<file path="src/rtl/cordic_vectoring_if.sv">
// Valid/ready bundle for the CORDIC vectoring engine:
// operand side (x, y) and result side (magnitude, angle).
interface cordic_vectoring_if #(
  parameter int BIT_WIDTH   = 16,
  parameter int ANGLE_WIDTH = 16
);
  logic                          in_valid;
  logic                          in_ready;
  logic signed [BIT_WIDTH-1:0]   x_in;
  logic signed [BIT_WIDTH-1:0]   y_in;
  logic                          out_valid;
  logic                          out_ready;
  logic [BIT_WIDTH+1:0]          mag_out;
  logic signed [ANGLE_WIDTH-1:0] angle_out;

  modport master (
    output in_valid, x_in, y_in, out_ready,
    input  in_ready, out_valid, mag_out, angle_out
  );

  modport slave (
    input  in_valid, x_in, y_in, out_ready,
    output in_ready, out_valid, mag_out, angle_out
  );
endinterface

</file>
<file path="src/rtl/cordic_vectoring.sv">
// Iterative CORDIC in vectoring mode: (x, y) -> (K*|v|, atan2(y, x)),
// one micro-rotation per clock, gain left uncompensated.
module cordic_vectoring #(
  parameter int BIT_WIDTH   = 16,
  parameter int ITERATIONS  = 12,
  parameter int ANGLE_WIDTH = 16
) (
  input logic clk,
  input logic rst,
  cordic_vectoring_if.slave bus
);
  localparam int W  = BIT_WIDTH + 2;
  localparam int AW = ANGLE_WIDTH;
  localparam int IW = (ITERATIONS > 1) ? $clog2(ITERATIONS) : 1;
  localparam logic [IW-1:0] LAST = IW'(ITERATIONS - 1);
  localparam logic [AW-1:0] QUARTER = AW'(1) << (AW - 2);
  localparam real PI = 3.14159265358979323846;

  typedef enum logic [1:0] {IDLE, ITER, DONE} state_t;

  state_t               r_state;
  logic signed [W-1:0]  r_x;
  logic signed [W-1:0]  r_y;
  logic [AW-1:0]        r_z;
  logic [IW-1:0]        r_iter;
  logic                 r_out_valid;
  logic [W-1:0]         r_mag;
  logic [AW-1:0]        r_ang;

  logic [AW-1:0] w_atan [ITERATIONS];

  for (genvar g = 0; g < ITERATIONS; g++) begin : g_atan
    localparam real ANG =
      $atan(1.0 / (2.0 ** g)) * (2.0 ** (AW - 1)) / PI;
    assign w_atan[g] = AW'($rtoi(ANG + 0.5));
  end

  logic signed [W-1:0] w_xe;
  logic signed [W-1:0] w_ye;
  logic signed [W-1:0] w_x0;
  logic signed [W-1:0] w_y0;
  logic [AW-1:0]       w_z0;

  assign w_xe = {{2{bus.x_in[BIT_WIDTH-1]}}, bus.x_in};
  assign w_ye = {{2{bus.y_in[BIT_WIDTH-1]}}, bus.y_in};

  // Fold the left half-plane into the right one by +-90 degrees
  always_comb begin
    w_x0 = w_xe;
    w_y0 = w_ye;
    w_z0 = '0;
    unique case (1'b1)
      !w_xe[W-1]: begin
        w_x0 = w_xe;
        w_y0 = w_ye;
        w_z0 = '0;
      end
      w_xe[W-1] && !w_ye[W-1]: begin
        w_x0 = w_ye;
        w_y0 = -w_xe;
        w_z0 = QUARTER;
      end
      default: begin
        w_x0 = -w_ye;
        w_y0 = w_xe;
        w_z0 = -QUARTER;
      end
    endcase
  end

  logic signed [W-1:0] w_xs;
  logic signed [W-1:0] w_ys;
  logic signed [W-1:0] w_x_nx;
  logic signed [W-1:0] w_y_nx;
  logic [AW-1:0]       w_z_nx;
  logic                w_neg;

  assign w_xs   = r_x >>> r_iter;
  assign w_ys   = r_y >>> r_iter;
  assign w_neg  = r_y[W-1];
  assign w_x_nx = w_neg ? r_x - w_ys : r_x + w_ys;
  assign w_y_nx = w_neg ? r_y + w_xs : r_y - w_xs;
  assign w_z_nx = w_neg ? r_z - w_atan[r_iter]
                        : r_z + w_atan[r_iter];

  always_ff @(posedge clk) begin
    if (rst) begin
      r_state     <= IDLE;
      r_x         <= '0;
      r_y         <= '0;
      r_z         <= '0;
      r_iter      <= '0;
      r_out_valid <= 1'b0;
      r_mag       <= '0;
      r_ang       <= '0;
    end else begin
      unique case (r_state)
        IDLE: begin
          if (bus.in_valid) begin
            r_x     <= w_x0;
            r_y     <= w_y0;
            r_z     <= w_z0;
            r_iter  <= '0;
            r_state <= ITER;
          end
        end
        ITER: begin
          r_x    <= w_x_nx;
          r_y    <= w_y_nx;
          r_z    <= w_z_nx;
          r_iter <= r_iter + 1'b1;
          if (r_iter == LAST) begin
            r_mag       <= w_x_nx;
            r_ang       <= w_z_nx;
            r_out_valid <= 1'b1;
            r_state     <= DONE;
          end
        end
        DONE: begin
          if (bus.out_ready) begin
            r_out_valid <= 1'b0;
            r_state     <= IDLE;
          end
        end
        default: r_state <= IDLE;
      endcase
    end
  end

  assign bus.in_ready  = (r_state == IDLE);
  assign bus.out_valid = r_out_valid;
  assign bus.mag_out   = r_mag;
  assign bus.angle_out = r_ang;
endmodule
</file>
<file path="src/flat_wrapper.sv">
// flat-port wrapper written by rule: the top's interface ports become plain ports
module cordic_vectoring_flat 
#(
  parameter int BIT_WIDTH   = 16,
  parameter int ITERATIONS  = 12,
  parameter int ANGLE_WIDTH = 16
)
  (clk, rst, bus_in_valid, bus_x_in, bus_y_in, bus_out_ready, bus_in_ready, bus_out_valid, bus_mag_out, bus_angle_out);
  cordic_vectoring_if #(.BIT_WIDTH(BIT_WIDTH), .ANGLE_WIDTH(ANGLE_WIDTH)) bus_i ();
  input logic clk;
  input logic rst;
  input wire logic [$bits(bus_i.in_valid)-1:0] bus_in_valid;
  input wire logic [$bits(bus_i.x_in)-1:0] bus_x_in;
  input wire logic [$bits(bus_i.y_in)-1:0] bus_y_in;
  input wire logic [$bits(bus_i.out_ready)-1:0] bus_out_ready;
  output wire logic [$bits(bus_i.in_ready)-1:0] bus_in_ready;
  output wire logic [$bits(bus_i.out_valid)-1:0] bus_out_valid;
  output wire logic [$bits(bus_i.mag_out)-1:0] bus_mag_out;
  output wire logic [$bits(bus_i.angle_out)-1:0] bus_angle_out;
  assign bus_i.in_valid = bus_in_valid;
  assign bus_i.x_in = bus_x_in;
  assign bus_i.y_in = bus_y_in;
  assign bus_i.out_ready = bus_out_ready;
  assign bus_in_ready = bus_i.in_ready;
  assign bus_out_valid = bus_i.out_valid;
  assign bus_mag_out = bus_i.mag_out;
  assign bus_angle_out = bus_i.angle_out;
  cordic_vectoring #(.BIT_WIDTH(BIT_WIDTH), .ITERATIONS(ITERATIONS), .ANGLE_WIDTH(ANGLE_WIDTH)) u_core (.clk(clk), .rst(rst), .bus(bus_i));
endmodule
</file>
<file path="config.mk">
export PLATFORM = asap7
export DESIGN_NAME = cordic_vectoring_flat
export DESIGN_NICKNAME = d
export VERILOG_FILES = /design/src/rtl/cordic_vectoring_if.sv /design/src/rtl/cordic_vectoring.sv /design/src/flat_wrapper.sv
export SDC_FILE = /design/constraint.sdc
export NUM_CORES = 1
export LEC_CHECK = 0
export BUFFER_PORTS_ARGS = -buffer_cell BUFx3_ASAP7_75t_R
export CAP_MARGIN = 20
export CORE_ASPECT_RATIO = 0.7
export CORE_MARGIN = 2
export CORE_UTILIZATION = 35
export CORNER = BC
export DETAILED_ROUTE_END_ITERATION = 16
export PLACE_DENSITY_LB_ADDON = 0.15
export SLEW_MARGIN = 0
export SYNTH_ARGS = -nofsm -noshare
export SYNTH_HDL_FRONTEND = slang
export SYNTH_SLANG_ARGS = --single-unit
</file>
<file path="constraint.sdc">
# times in ps, capacitances in fF
create_clock -name clk -period 480 [get_ports clk]
set_input_delay 24 -clock clk [delete_from_list [all_inputs] [get_ports clk]]
set_output_delay 24 -clock clk [all_outputs]
set_load 0.5 [all_outputs]
</file>
==> flow_metrics.tcl, run 1 <==
set metrics [dict create \
    core_area_um2 474 \
    design_area_um2 197 \
    drt-total-wl_um 5350 \
    synthArstFlopShare 0 \
    violations "negative setup slack" \
    slew_violations 0 \
    drtIter0Drc 376 \
    grt_util_all_layers 0.0905 \
    wire_per_inst_um 2.94 \
    setup_slack_ps -7.91 \
    cts_max_level 3 \
    slew_headroom 0.338 \
    route.m4.wl_um 534 \
    ys_seq_area_frac 0.160 \
    rrSetupSlack_ps -8 \
    ant_nets 0 \
    via_per_inst 8.26 \
    r2r-end "u_core.r_x[16]$_SDFFE_PP0P_" \
    hp-start "bus_out_ready" \
    diodes 0 \
    path_class "reg2reg" \
    numCtsBuffers 9 \
    yosysWarningCount 1 \
    syn_area_um2 169 \
    p_per_area_mw_per_mm2 12000 \
    synth_seq_cells 93 \
    grt_overflow_total 0 \
    synth_fp_nets 1497 \
    drive_gt1_frac 0.526 \
    hold_path.class "in2reg" \
    wl_m3_um 2320 \
    status "complete, but fails checks" \
    synth.largest_area_cell "DFFHQNx1" \
    num_rows 67 \
    initial_core_util 0.357 \
    cp_cell_sequence "BUFx6f -> NAND2x1 -> OA211x2 -> OA33x2 -> AND3x4 -> AND2x4 -> XNOR2x2 -> FAx1 -> NAND2x1 -> AND2x2 -> AO22x2 -> OR5x1 -> AO32x1 -> AO22x2 -> OA21x2 -> OA33x2 -> OA211x2 -> OA31x2 -> XOR2x2 -> AO32x1" \
    reg2reg_from "u_core.r_iter[1]$_SDFFE_PP0P_" \
    route.detailed.drc 0 \
    avgSynthCellArea_um2 0.116 \
    place_hpwl_um 4110 \
    dieWidth_um 30.3 \
    slowest_delay_ps 52 \
    power_leakage_nw 150 \
    skew_ps 4.19 \
    clock-root-buffer "BUFx8" \
    place.gp.congestion 0.605 \
    endpoint_kind "flop" \
    tightest_slew_ps 212 \
    io-pin-count 72 \
    grt_start_max_net_pins 44 \
    area_growth_pct 16.3 \
    drtPass1Iterations 4 \
    io_buffers 71 \
    rsz0062_at_grt "yes" \
    start_kind "flop" \
    grt_first_pass_wirelength_um 7670 \
    cp.arrival_ps 525 \
    synthCells 1456 \
    cap_violations 0 \
    wl_m2_um 2430 \
    synthTopCellsByArea "DFFHQNx1 (16%), XNOR2x2 (8.8%), OA211x2 (7.9%)" \
    cp_max_fo 7 \
    grt_pass1_vias 12700 \
    ff2ff_path_depth 20 \
    hold_violations 0 \
    worstPathRequired_ps 517 \
    synth.most_common_cell "AO21x1" \
    worstHoldPathCells 4 \
    cts_tree "built" \
    synth.distinct_cells 47 \
    clkSinkCount 93 \
    synth_commonest_cells "AO21x1 (123), OA211x2 (114), INVx1 (113)" \
    min_to "u_core.r_state[1]$_SDFFE_PP0P_" \
    yosys.area.top_type_share 0.160 \
    p_total_w 0.00235 \
    setup_viol_count_final 16 \
    synth_ff_type "DFFHQNx1" \
    clockBufferDepth 2 \
    path_clk_slew_ps 15 \
    clkLatencyLatePin_ps 48 \
    num-nets-final 1687 \
    fmax_ghz 2.05 \
    ir_drop_v 0.00295 \
    die_h_um 22.4 \
    vias 15000 \
    post-route-min-period_ps 488 \
    placed_cell_area_um2 191 \
    period_share 1.02 \
    crit_slowest_cell "DFFHQNx2" \
    dieArea_um2 678 \
]
==> worst max-delay path by stage <==
stage | startpoint | endpoint | slack, ps | cells after the start
final | u_core.r_iter[1]$_SDFFE_PP0P_ | u_core.r_x[16]$_SDFFE_PP0P_ | -8 | 20
after global routing | u_core.r_iter[1]$_SDFFE_PP0P_ | u_core.r_x[16]$_SDFFE_PP0P_ | -19 | 20
after CTS | u_core.r_iter[1]$_SDFFE_PP0P_ | u_core.bus.mag_out[13]$_SDFFE_PP0P_ | -3 | 21
after detailed placement | u_core.r_iter[1]$_SDFFE_PP0P_ | u_core.r_x[16]$_SDFFE_PP0P_ | -6 | 20
after global placement | u_core.r_iter[1]$_SDFFE_PP0P_ | u_core.r_x[15]$_SDFFE_PP0P_ | -4 | 21
after floorplan | u_core.r_iter[3]$_SDFFE_PP0P_ | u_core.r_z[15]$_SDFFE_PP0P_ | -0.3 | 22
==> flip-flops by register name (all words and copies together) (netlist names) <==
register              cells
u_core.bus.mag_out       18
u_core.r_x               18
u_core.r_y               18
u_core.bus.angle_out     16
u_core.r_z               16
u_core.r_iter             4
u_core.r_state            2
u_core.bus.out_valid      1
==> metal layers <==
layer  share of wire  up-vias  global-route usage
M1                 -     5562                   -
M2              0.45     8519               0.239
M3              0.43      886               0.162
M4              0.10       60              0.0304
M5             0.011        0             0.00902
M6                 0        0                   0
M7                 0        -                   0
==> worst max-delay path, delay by kind of cell (launching register included) <==
| kind | cells | cell delay, ps |
|---|---|---|
| buffers and inverters | 1 | 19 |
| DFF | 1 | 52 |
| and+or+nand+nor | 6 | 99 |
| AOI/OAI and AO/OA | 10 | 240 |
| adders and majority gates | 1 | 21 |
| xor gates and xnor gates | 2 | 44 |
==> metrics by stage <==
step	hold slack (ps)	instances	utilization	worst slack, ps	TNS, ps
CTS	3.44	1804	0.410	-3.34	-9.64
global route	5.10	1819	0.416	-18.9	-297
global placement	39.5	1786	0.403	-3.96	-19.0
floorplan	31.8	1456	-	-0.291	-0.482
detailed placement	39.4	1786	0.403	-6.07	-39.3
finish	7.80	1819	0.416	-7.91	-66.5
==> cells in the final DEF, fill, tap and decap left out, types with 44 or more instances in the layout <==
| cell | instances |
|---|---|
| NAND2x1 | 99 |
| OR3x1 | 83 |
| AND2x2 | 94 |
| OR2x2 | 52 |
| NOR2x1 | 52 |
| BUFx3 | 258 |
| AND3x1 | 44 |
| XNOR2x2 | 93 |
| OA211x2 | 114 |
| INVx1 | 113 |
| DFFHQNx1 | 91 |
| OA21x2 | 88 |
| AO21x1 | 120 |
==> cells by family after synthesis <==
family	share of synthesized area
compound gates	0.357
simple gates	0.257
buf+inv	0.0816
xor+xnor	0.121
flops	0.160
fa+ha+maj	0.0239
==> final cells by class <==
cell class                      count  area, µm²
Clock buffer                       11       2.08
Timing Repair Buffer              292       27.8
Sequential cell                    93       27.1
Fill cell                        2504        277
Inverter                          114       5.00
Clock inverter                      5      0.889
Tap cell                          168       4.90
Multi-Input combinational cell   1136        129
==> where the power goes <==
group	leakage [nW]	switching (W)	total, W	internal [W]
Clock	2.23	0.000128	0.000251	0.000123
Combinational	132	0.000746	0.00173	0.000982
Sequential	15.2	0.0000365	0.000374	0.000338
Total	150	0.000910	0.00235	0.00144
==> timing repair <==
| item | 4_1_cts | 5_1_grt |
|---|---|---|
| setup endpoints to repair | 11 | 25 |
| hold endpoints to repair | 1 | 0 |
| resized for setup | 10 | 25 |
| hold buffers | 1 | 0 |
| pin swaps | 1 | 30 |
| gates cloned | 0 | 1 |
| setup buffers | 1 | 14 |
Power figures use the tool's default switching activity.
==> run 2, diff against run 1 <==
--- a/config.mk
+++ b/config.mk
@@ -12,6 +12,7 @@
 export CORE_UTILIZATION = 35
 export CORNER = BC
 export DETAILED_ROUTE_END_ITERATION = 16
+export HOLD_SLACK_MARGIN = 15.0
 export PLACE_DENSITY_LB_ADDON = 0.15
 export SLEW_MARGIN = 0
 export SYNTH_ARGS = -nofsm -noshare
==> run 2 against run 1 <==
Effect of this change:
- the flow still finishes with violations (negative setup slack)
- count of clock-buffer cells in the layout stayed put
- non-clock buffer count is 3 higher
- critical path depth is 2 higher
- maximum frequency is 0.10% lower
- combinational power hardly changed
- register-to-register slack hardly changed
- global-route usage hardly changed
- first-iteration DRC count is 13% higher
- flip-flop and latch count stayed put
- critical endpoint is now u_core.bus.mag_out[14]$_SDFFE_PP0P_
- largest cell class unchanged
==> flow_metrics.tcl, run 2 (synthesis gave the netlist of run 1 again) <==
set metrics [dict create \
    critPathCapture "u_core.bus.mag_out[14]$_SDFFE_PP0P_" \
    wl_m2_um 2390 \
    hold_path.class "in2reg" \
    via_per_inst 8.15 \
    period_share 1.02 \
    seq_power_share 0.159 \
    drive_gt1_frac 0.527 \
    path_clk_slew_ps 16 \
    diodes 0 \
    power_leakage_nw 150 \
    worstPathRequired_ps 519 \
    start_kind "flop" \
    crit_slowest_cell "DFFHQNx2" \
    reg2reg_from "u_core.r_iter[1]$_SDFFE_PP0P_" \
    placed_cells 1786 \
    tightest_slew_ps 208 \
    initial_core_util 0.357 \
    p_sw_frac 0.386 \
    core_area_um2 474 \
    clkPwrFrac 0.107 \
    dieArea_um2 678 \
    place_hpwl_um 4110 \
    routed.top_layer "M5" \
    worstPathBufferInverterCount 3 \
    place.gp.congestion 0.605 \
    route.m4.wl_um 567 \
    final.setup.tns_ps -91.7 \
    rsz0062_at_grt "yes" \
    n_fill_cell 2508 \
    die_h_um 22.4 \
    ir_drop_v 0.00294 \
    wire_per_inst_um 2.93 \
    r2r-end "u_core.bus.mag_out[14]$_SDFFE_PP0P_" \
    endpoint_kind "flop" \
    num-nets-final 1690 \
    path_class "reg2reg" \
    multi_input_area_um2 129 \
    post-route-min-period_ps 488 \
    cap_violations 0 \
    area_growth_pct 16.4 \
    clkSinkCount 93 \
    fmax_ghz 2.05 \
    comb_power_share 0.734 \
    num_rows 67 \
    final_common_cell "BUFx3" \
    slew_violations 0 \
    design_area_um2 197 \
    cp_max_fo 14 \
    cts_max_level 3 \
    hold_violations 0 \
    mostFrequentLayoutCells "BUFx3 (258), AO21x1 (120), OA211x2 (114), INVx1 (113), NAND2x1 (99)" \
    dieWidth_um 30.3 \
    grt_overflow_total 0 \
    setup_viol_count_final 19 \
    io-pin-count 72 \
    grt_util_all_layers 0.0905 \
    post-route-util 0.416 \
    p_int_w 0.00144 \
    clockBufferDepth 2 \
    slew_headroom 0.349 \
    ant_nets 0 \
    drtIter0Drc 424 \
    cp.arrival_ps 527 \
    cp.depth 22 \
    drtPass1Iterations 5 \
    grt_start_max_net_pins 44 \
    grt_pass1_vias 12800 \
    rrSetupSlack_ps -8 \
    ff2ff_path_depth 22 \
    p_per_area_mw_per_mm2 11900 \
    cp_cell_sequence "BUFx12f -> NAND2x1 -> OA211x2 -> OR3x1 -> NAND3x1 -> AND2x2 -> XNOR2x2 -> FAx1 -> NAND2x1 -> AND2x2 -> AO22x2 -> OR5x1 -> AO32x1 -> AO22x2 -> OA21x2 -> OA33x2 -> BUFx3 -> BUFx6f -> AO21x1 -> AO31x2 -> AOI21x1 -> OA31x2" \
    cp-startpoint "u_core.r_iter[1]$_SDFFE_PP0P_" \
    placed_cell_area_um2 191 \
    vias 14900 \
    drt-total-wl_um 5340 \
    violations "negative setup slack" \
    register_area_um2 27.1 \
    clkLatencyLatePin_ps 47 \
    grt_first_pass_wirelength_um 7670 \
    cts_tree "built" \
    io_buffers 71 \
    clock-root-buffer "BUFx8" \
    wl_m3_um 2320 \
    stdcell_count 1822 \
    status "complete, but fails checks" \
    crit_family "compound AO/OA/AOI/OAI gates" \
    skew_ps 4.07 \
    slowest_delay_ps 53 \
    setup_slack_ps -8.41 \
    numCtsBuffers 9 \
    route.detailed.drc 0 \
    switchingPower_w 0.000909 \
]
## run 2: power by group through the flow
| stage | combinational (W) | sequential (W) | clock, W |
|---|---|---|---|
| finish | 0.00173 | 0.000374 | 0.000251 |
| global route | 0.00179 | 0.000376 | 0.000262 |
| CTS | 0.00169 | 0.000375 | 0.000253 |
| detailed placement | 0.00168 | 0.000384 | 0 |
| global placement | 0.00168 | 0.000385 | 0 |
| floorplan | 0.00132 | 0.000378 | 0 |
## run 2: routing by layer
| layer | up-vias | track usage |
|---|---|---|
| M3 | 873 | 0.162 |
| M6 | 0 | 0 |
| M5 | 0 | 0.00902 |
| M2 | 8352 | 0.239 |
| M4 | 63 | 0.0304 |
| M1 | 5567 | - |
| M7 | - | 0 |
## run 2: what timing repair did
item / in CTS / in global routing
hold buffers: 4 / 0
setup buffers: 1 / 14
pin swaps: 1 / 30
cloned: 0 / 1
endpoints found under the hold margin: 3 / 0
gates resized for setup: 10 / 25
setup endpoints to repair: 11 / 25
## run 2: layout make-up
class                   count  share of cell area
multi-input cells        1136               0.655
repair buffers            295               0.142
flip-flops and latches     93               0.138
inverters                 114              0.0254
well taps                 168              0.0249
clock buffers              11              0.0106
clock inverters             5             0.00451
## run 2: metrics by stage
stage          total power, W  hold WS, ps  setup slack (ps)
2_1_floorplan         0.00169         31.8            -0.291
3_3_place_gp          0.00207         39.5             -3.96
3_5_place_dp          0.00207         39.4             -6.07
4_1_cts               0.00232         15.6             -3.34
5_1_grt               0.00242         16.7             -18.9
6_report              0.00235         18.4             -8.41
## run 2: worst min path at each step
stage | start | endpoint | slack [ps] | cells past startpoint
2_1_floorplan | bus_out_ready | u_core.r_state[1]$_SDFFE_PP0P_ | 32 | 2
3_3_place_gp | u_core.bus.mag_out[13]$_SDFFE_PP0P_ | u_core.bus.mag_out[13]$_SDFFE_PP0P_ | 40 | 1
3_5_place_dp | u_core.bus.mag_out[13]$_SDFFE_PP0P_ | u_core.bus.mag_out[13]$_SDFFE_PP0P_ | 39 | 1
4_1_cts | rst | u_core.r_y[9]$_SDFFE_PP0P_ | 16 | 2
5_1_grt | rst | u_core.r_y[13]$_SDFFE_PP0P_ | 17 | 2
6_report | rst | u_core.r_y[13]$_SDFFE_PP0P_ | 18 | 2
## run 2: worst reg2reg max path, delay by kind of cell (launching register included)
kind / cells / stage delay [ps]
xor gates and xnor gates: 1 / 26
AOI/OAI and AO/OA: 10 / 203
adders and majority gates: 1 / 22
buffers and inverters: 3 / 46
and+or+nand+nor: 7 / 133
DFF: 1 / 53
==> run 3, diff against run 2 <==
--- a/config.mk
+++ b/config.mk
@@ -11,6 +11,7 @@
 export CORE_MARGIN = 2
 export CORE_UTILIZATION = 35
 export CORNER = BC
+export CTS_BUF_LIST = BUFx4_ASAP7_75t_R BUFx8_ASAP7_75t_R
 export DETAILED_ROUTE_END_ITERATION = 16
 export HOLD_SLACK_MARGIN = 15.0
 export PLACE_DENSITY_LB_ADDON = 0.15
==> constraint.sdc (replaced) <==
# times in ps, capacitances in fF
create_clock -name clk -period 500 [get_ports clk]
set_input_delay 25 -clock clk [delete_from_list [all_inputs] [get_ports clk]]
set_output_delay 25 -clock clk [all_outputs]
set_load 0.5 [all_outputs]
==> run 3 against run 2 <==
Effect of this change:
- critical endpoint is now u_core.r_y[14]$_SDFFE_PP0P_
- via count is 0.96% lower
- setup slack better by 13 ps
- routed wire length is 1.2% lower
- worst hold slack worse by 0.28 ps
- clock power is 10% lower
- the flow now finishes without violations
- total power is 10% lower
- highest routed layer is now M6
- flip-flop and latch count stayed put
- largest cell class unchanged
- register-to-register slack better by 13 ps
- final area is 4.2% lower
==> flow_metrics.tcl, run 3 (synthesis gave the netlist of run 1 again) <==
set metrics [dict create \
    rsz0062_at_grt "yes" \
    comb_power_share 0.722 \
    post-route-util 0.398 \
    worstPathRequired_ps 535 \
    num-nets-final 1613 \
    p_per_area_mw_per_mm2 11200 \
    initial_core_util 0.357 \
    design_area_um2 189 \
    drive_gt1_frac 0.500 \
    switchingPower_w 0.000846 \
    slew_violations 0 \
    p_sw_frac 0.399 \
    num_rows 67 \
    cts_max_level 3 \
    crit_family "compound AO/OA/AOI/OAI gates" \
    core_area_um2 474 \
    worstPathBufferInverterCount 3 \
    path_class "reg2reg" \
    tightest_slew_ps 189 \
    via_per_inst 8.43 \
    start_kind "flop" \
    cts_tree "built" \
    fmax_ghz 2.02 \
    cp_max_fo 30 \
    place_hpwl_um 4090 \
    ant_nets 0 \
    power_leakage_nw 140 \
    io_buffers 71 \
    grt_util_all_layers 0.0893 \
    vias 14700 \
    grt_start_max_net_pins 45 \
    cp_cell_sequence "INVx2 -> BUFx6f -> OA211x2 -> OR3x1 -> OA211x2 -> OR4x2 -> OR4x2 -> OA31x2 -> XOR2x2 -> OA211x2 -> OR4x1 -> AO222x2 -> NAND2x1 -> BUFx3 -> OA21x2 -> XNOR2x2 -> AOI221x1" \
    grt_pass1_vias 12300 \
    crit_slowest_cell "DFFHQNx1" \
    diodes 0 \
    hold_path.class "in2reg" \
    p_int_w 0.00127 \
    final_common_cell "BUFx3" \
    cp.arrival_ps 531 \
    clkPwrFrac 0.106 \
    dieArea_um2 678 \
    grt_overflow_total 0 \
    area_growth_pct 11.5 \
    place.gp.congestion 0.596 \
    clock-root-buffer "BUFx8" \
    placed_cell_area_um2 183 \
    endpoint_kind "flop" \
    drtIter0Drc 425 \
    hold_violations 0 \
    n_fill_cell 2504 \
    drt-total-wl_um 5270 \
    numCtsBuffers 9 \
    drtPass1Iterations 4 \
    die_h_um 22.4 \
    mostFrequentLayoutCells "BUFx3 (196), AO21x1 (121), OA211x2 (114), INVx1 (113), NAND2x1 (101)" \
    io-pin-count 72 \
    path_clk_slew_ps 19 \
    slew_headroom 0.410 \
    dieWidth_um 30.3 \
    clockBufferDepth 2 \
    clkSinkCount 93 \
    wire_per_inst_um 3.02 \
    register_area_um2 27.1 \
    multi_input_area_um2 129 \
    cp_common_cell "OA211x2" \
    period_share 0.992 \
    slowest_delay_ps 43 \
    status "completed" \
    ir_drop_v 0.00275 \
    grt_first_pass_wirelength_um 7590 \
    cap_violations 0 \
    setup_viol_count_final 0 \
    seq_power_share 0.171 \
    skew_ps 5.06 \
    clkLatencyLatePin_ps 48 \
    route.detailed.drc 0 \
    post-route-min-period_ps 496 \
]
-- run 3: cell count changes in the layout (fill, tap and decap cells not counted), moves of 2 or more --
cell | before | now
NAND2x2 | 4 | 2
BUFx4 | 0 | 2
AO22x1 | 6 | 9
AO22x2 | 4 | 1
INVx3 | 3 | 0
NAND2x1 | 99 | 101
INVx4 | 0 | 2
BUFx6f | 27 | 12
BUFx3 | 258 | 196
-- run 3: metal layers --
layer | track usage | up-vias | routed length, µm
M1 | - | 5411 | -
M2 | 0.245 | 8365 | 2490
M3 | 0.155 | 858 | 2220
M4 | 0.0239 | 77 | 491
M5 | 0.0107 | 2 | 65
M6 | 0 | 0 | 3
M7 | 0 | - | 0
-- run 3: through the flow --
| step | cells | TNS, ps | hold WS, ps | setup slack (ps) | power (W) |
|---|---|---|---|---|---|
| floorplan | 1456 | 0 | 32.8 | 0.787 | 0.00162 |
| global placement | 1709 | -4.10 | 46.2 | -2.75 | 0.00187 |
| detailed placement | 1709 | -2.69 | 46.4 | -1.52 | 0.00187 |
| CTS | 1731 | 0 | 16.5 | 1.99 | 0.00209 |
| global route | 1745 | -6.94 | 18.9 | -3.12 | 0.00218 |
| finish | 1745 | 0 | 18.1 | 4.13 | 0.00212 |
-- run 3: path summary, 6_finish.rpt --
| path | start | endpoint | slack (ps) | cells past startpoint |
|---|---|---|---|---|
| setup / recovery | u_core.r_iter[0]$_SDFFE_PP0P_ | u_core.r_y[14]$_SDFFE_PP0P_ | 4 | 17 |
| hold / removal | rst | u_core.r_y[9]$_SDFFE_PP0P_ | 18 | 2 |
| setup reg to reg | u_core.r_iter[0]$_SDFFE_PP0P_ | u_core.r_y[14]$_SDFFE_PP0P_ | 4 | 17 |
| hold reg to reg | u_core.bus.angle_out[14]$_SDFFE_PP0P_ | u_core.bus.angle_out[14]$_SDFFE_PP0P_ | 47 | 2 |
-- run 3: power by group through the flow --
stage,registers [W],logic [W],clock network (W)
floorplan,0.000362,0.00126,0
CTS,0.000362,0.00150,0.000227
finish,0.000363,0.00153,0.000225
global placement,0.000372,0.00150,0
detailed placement,0.000372,0.00150,0
global route,0.000365,0.00158,0.000235
-- run 3: area by class of cell --
type,count,share of cell area
clock inverter,5,0.00487
timing repair buffer,218,0.107
inverter,114,0.0265
sequential,93,0.144
clock buffer,11,0.00981
tap,168,0.0259
multi-input combinational,1136,0.682
-- run 3: timing repair --
item | CTS | global route
pin swaps | 0 | 17
hold endpoints to repair | 3 | 0
endpoints found under the setup margin | 3 | 22
resized for setup | 0 | 20
setup buffers | 2 | 11
cloned | 0 | 3
hold buffers | 4 | 0
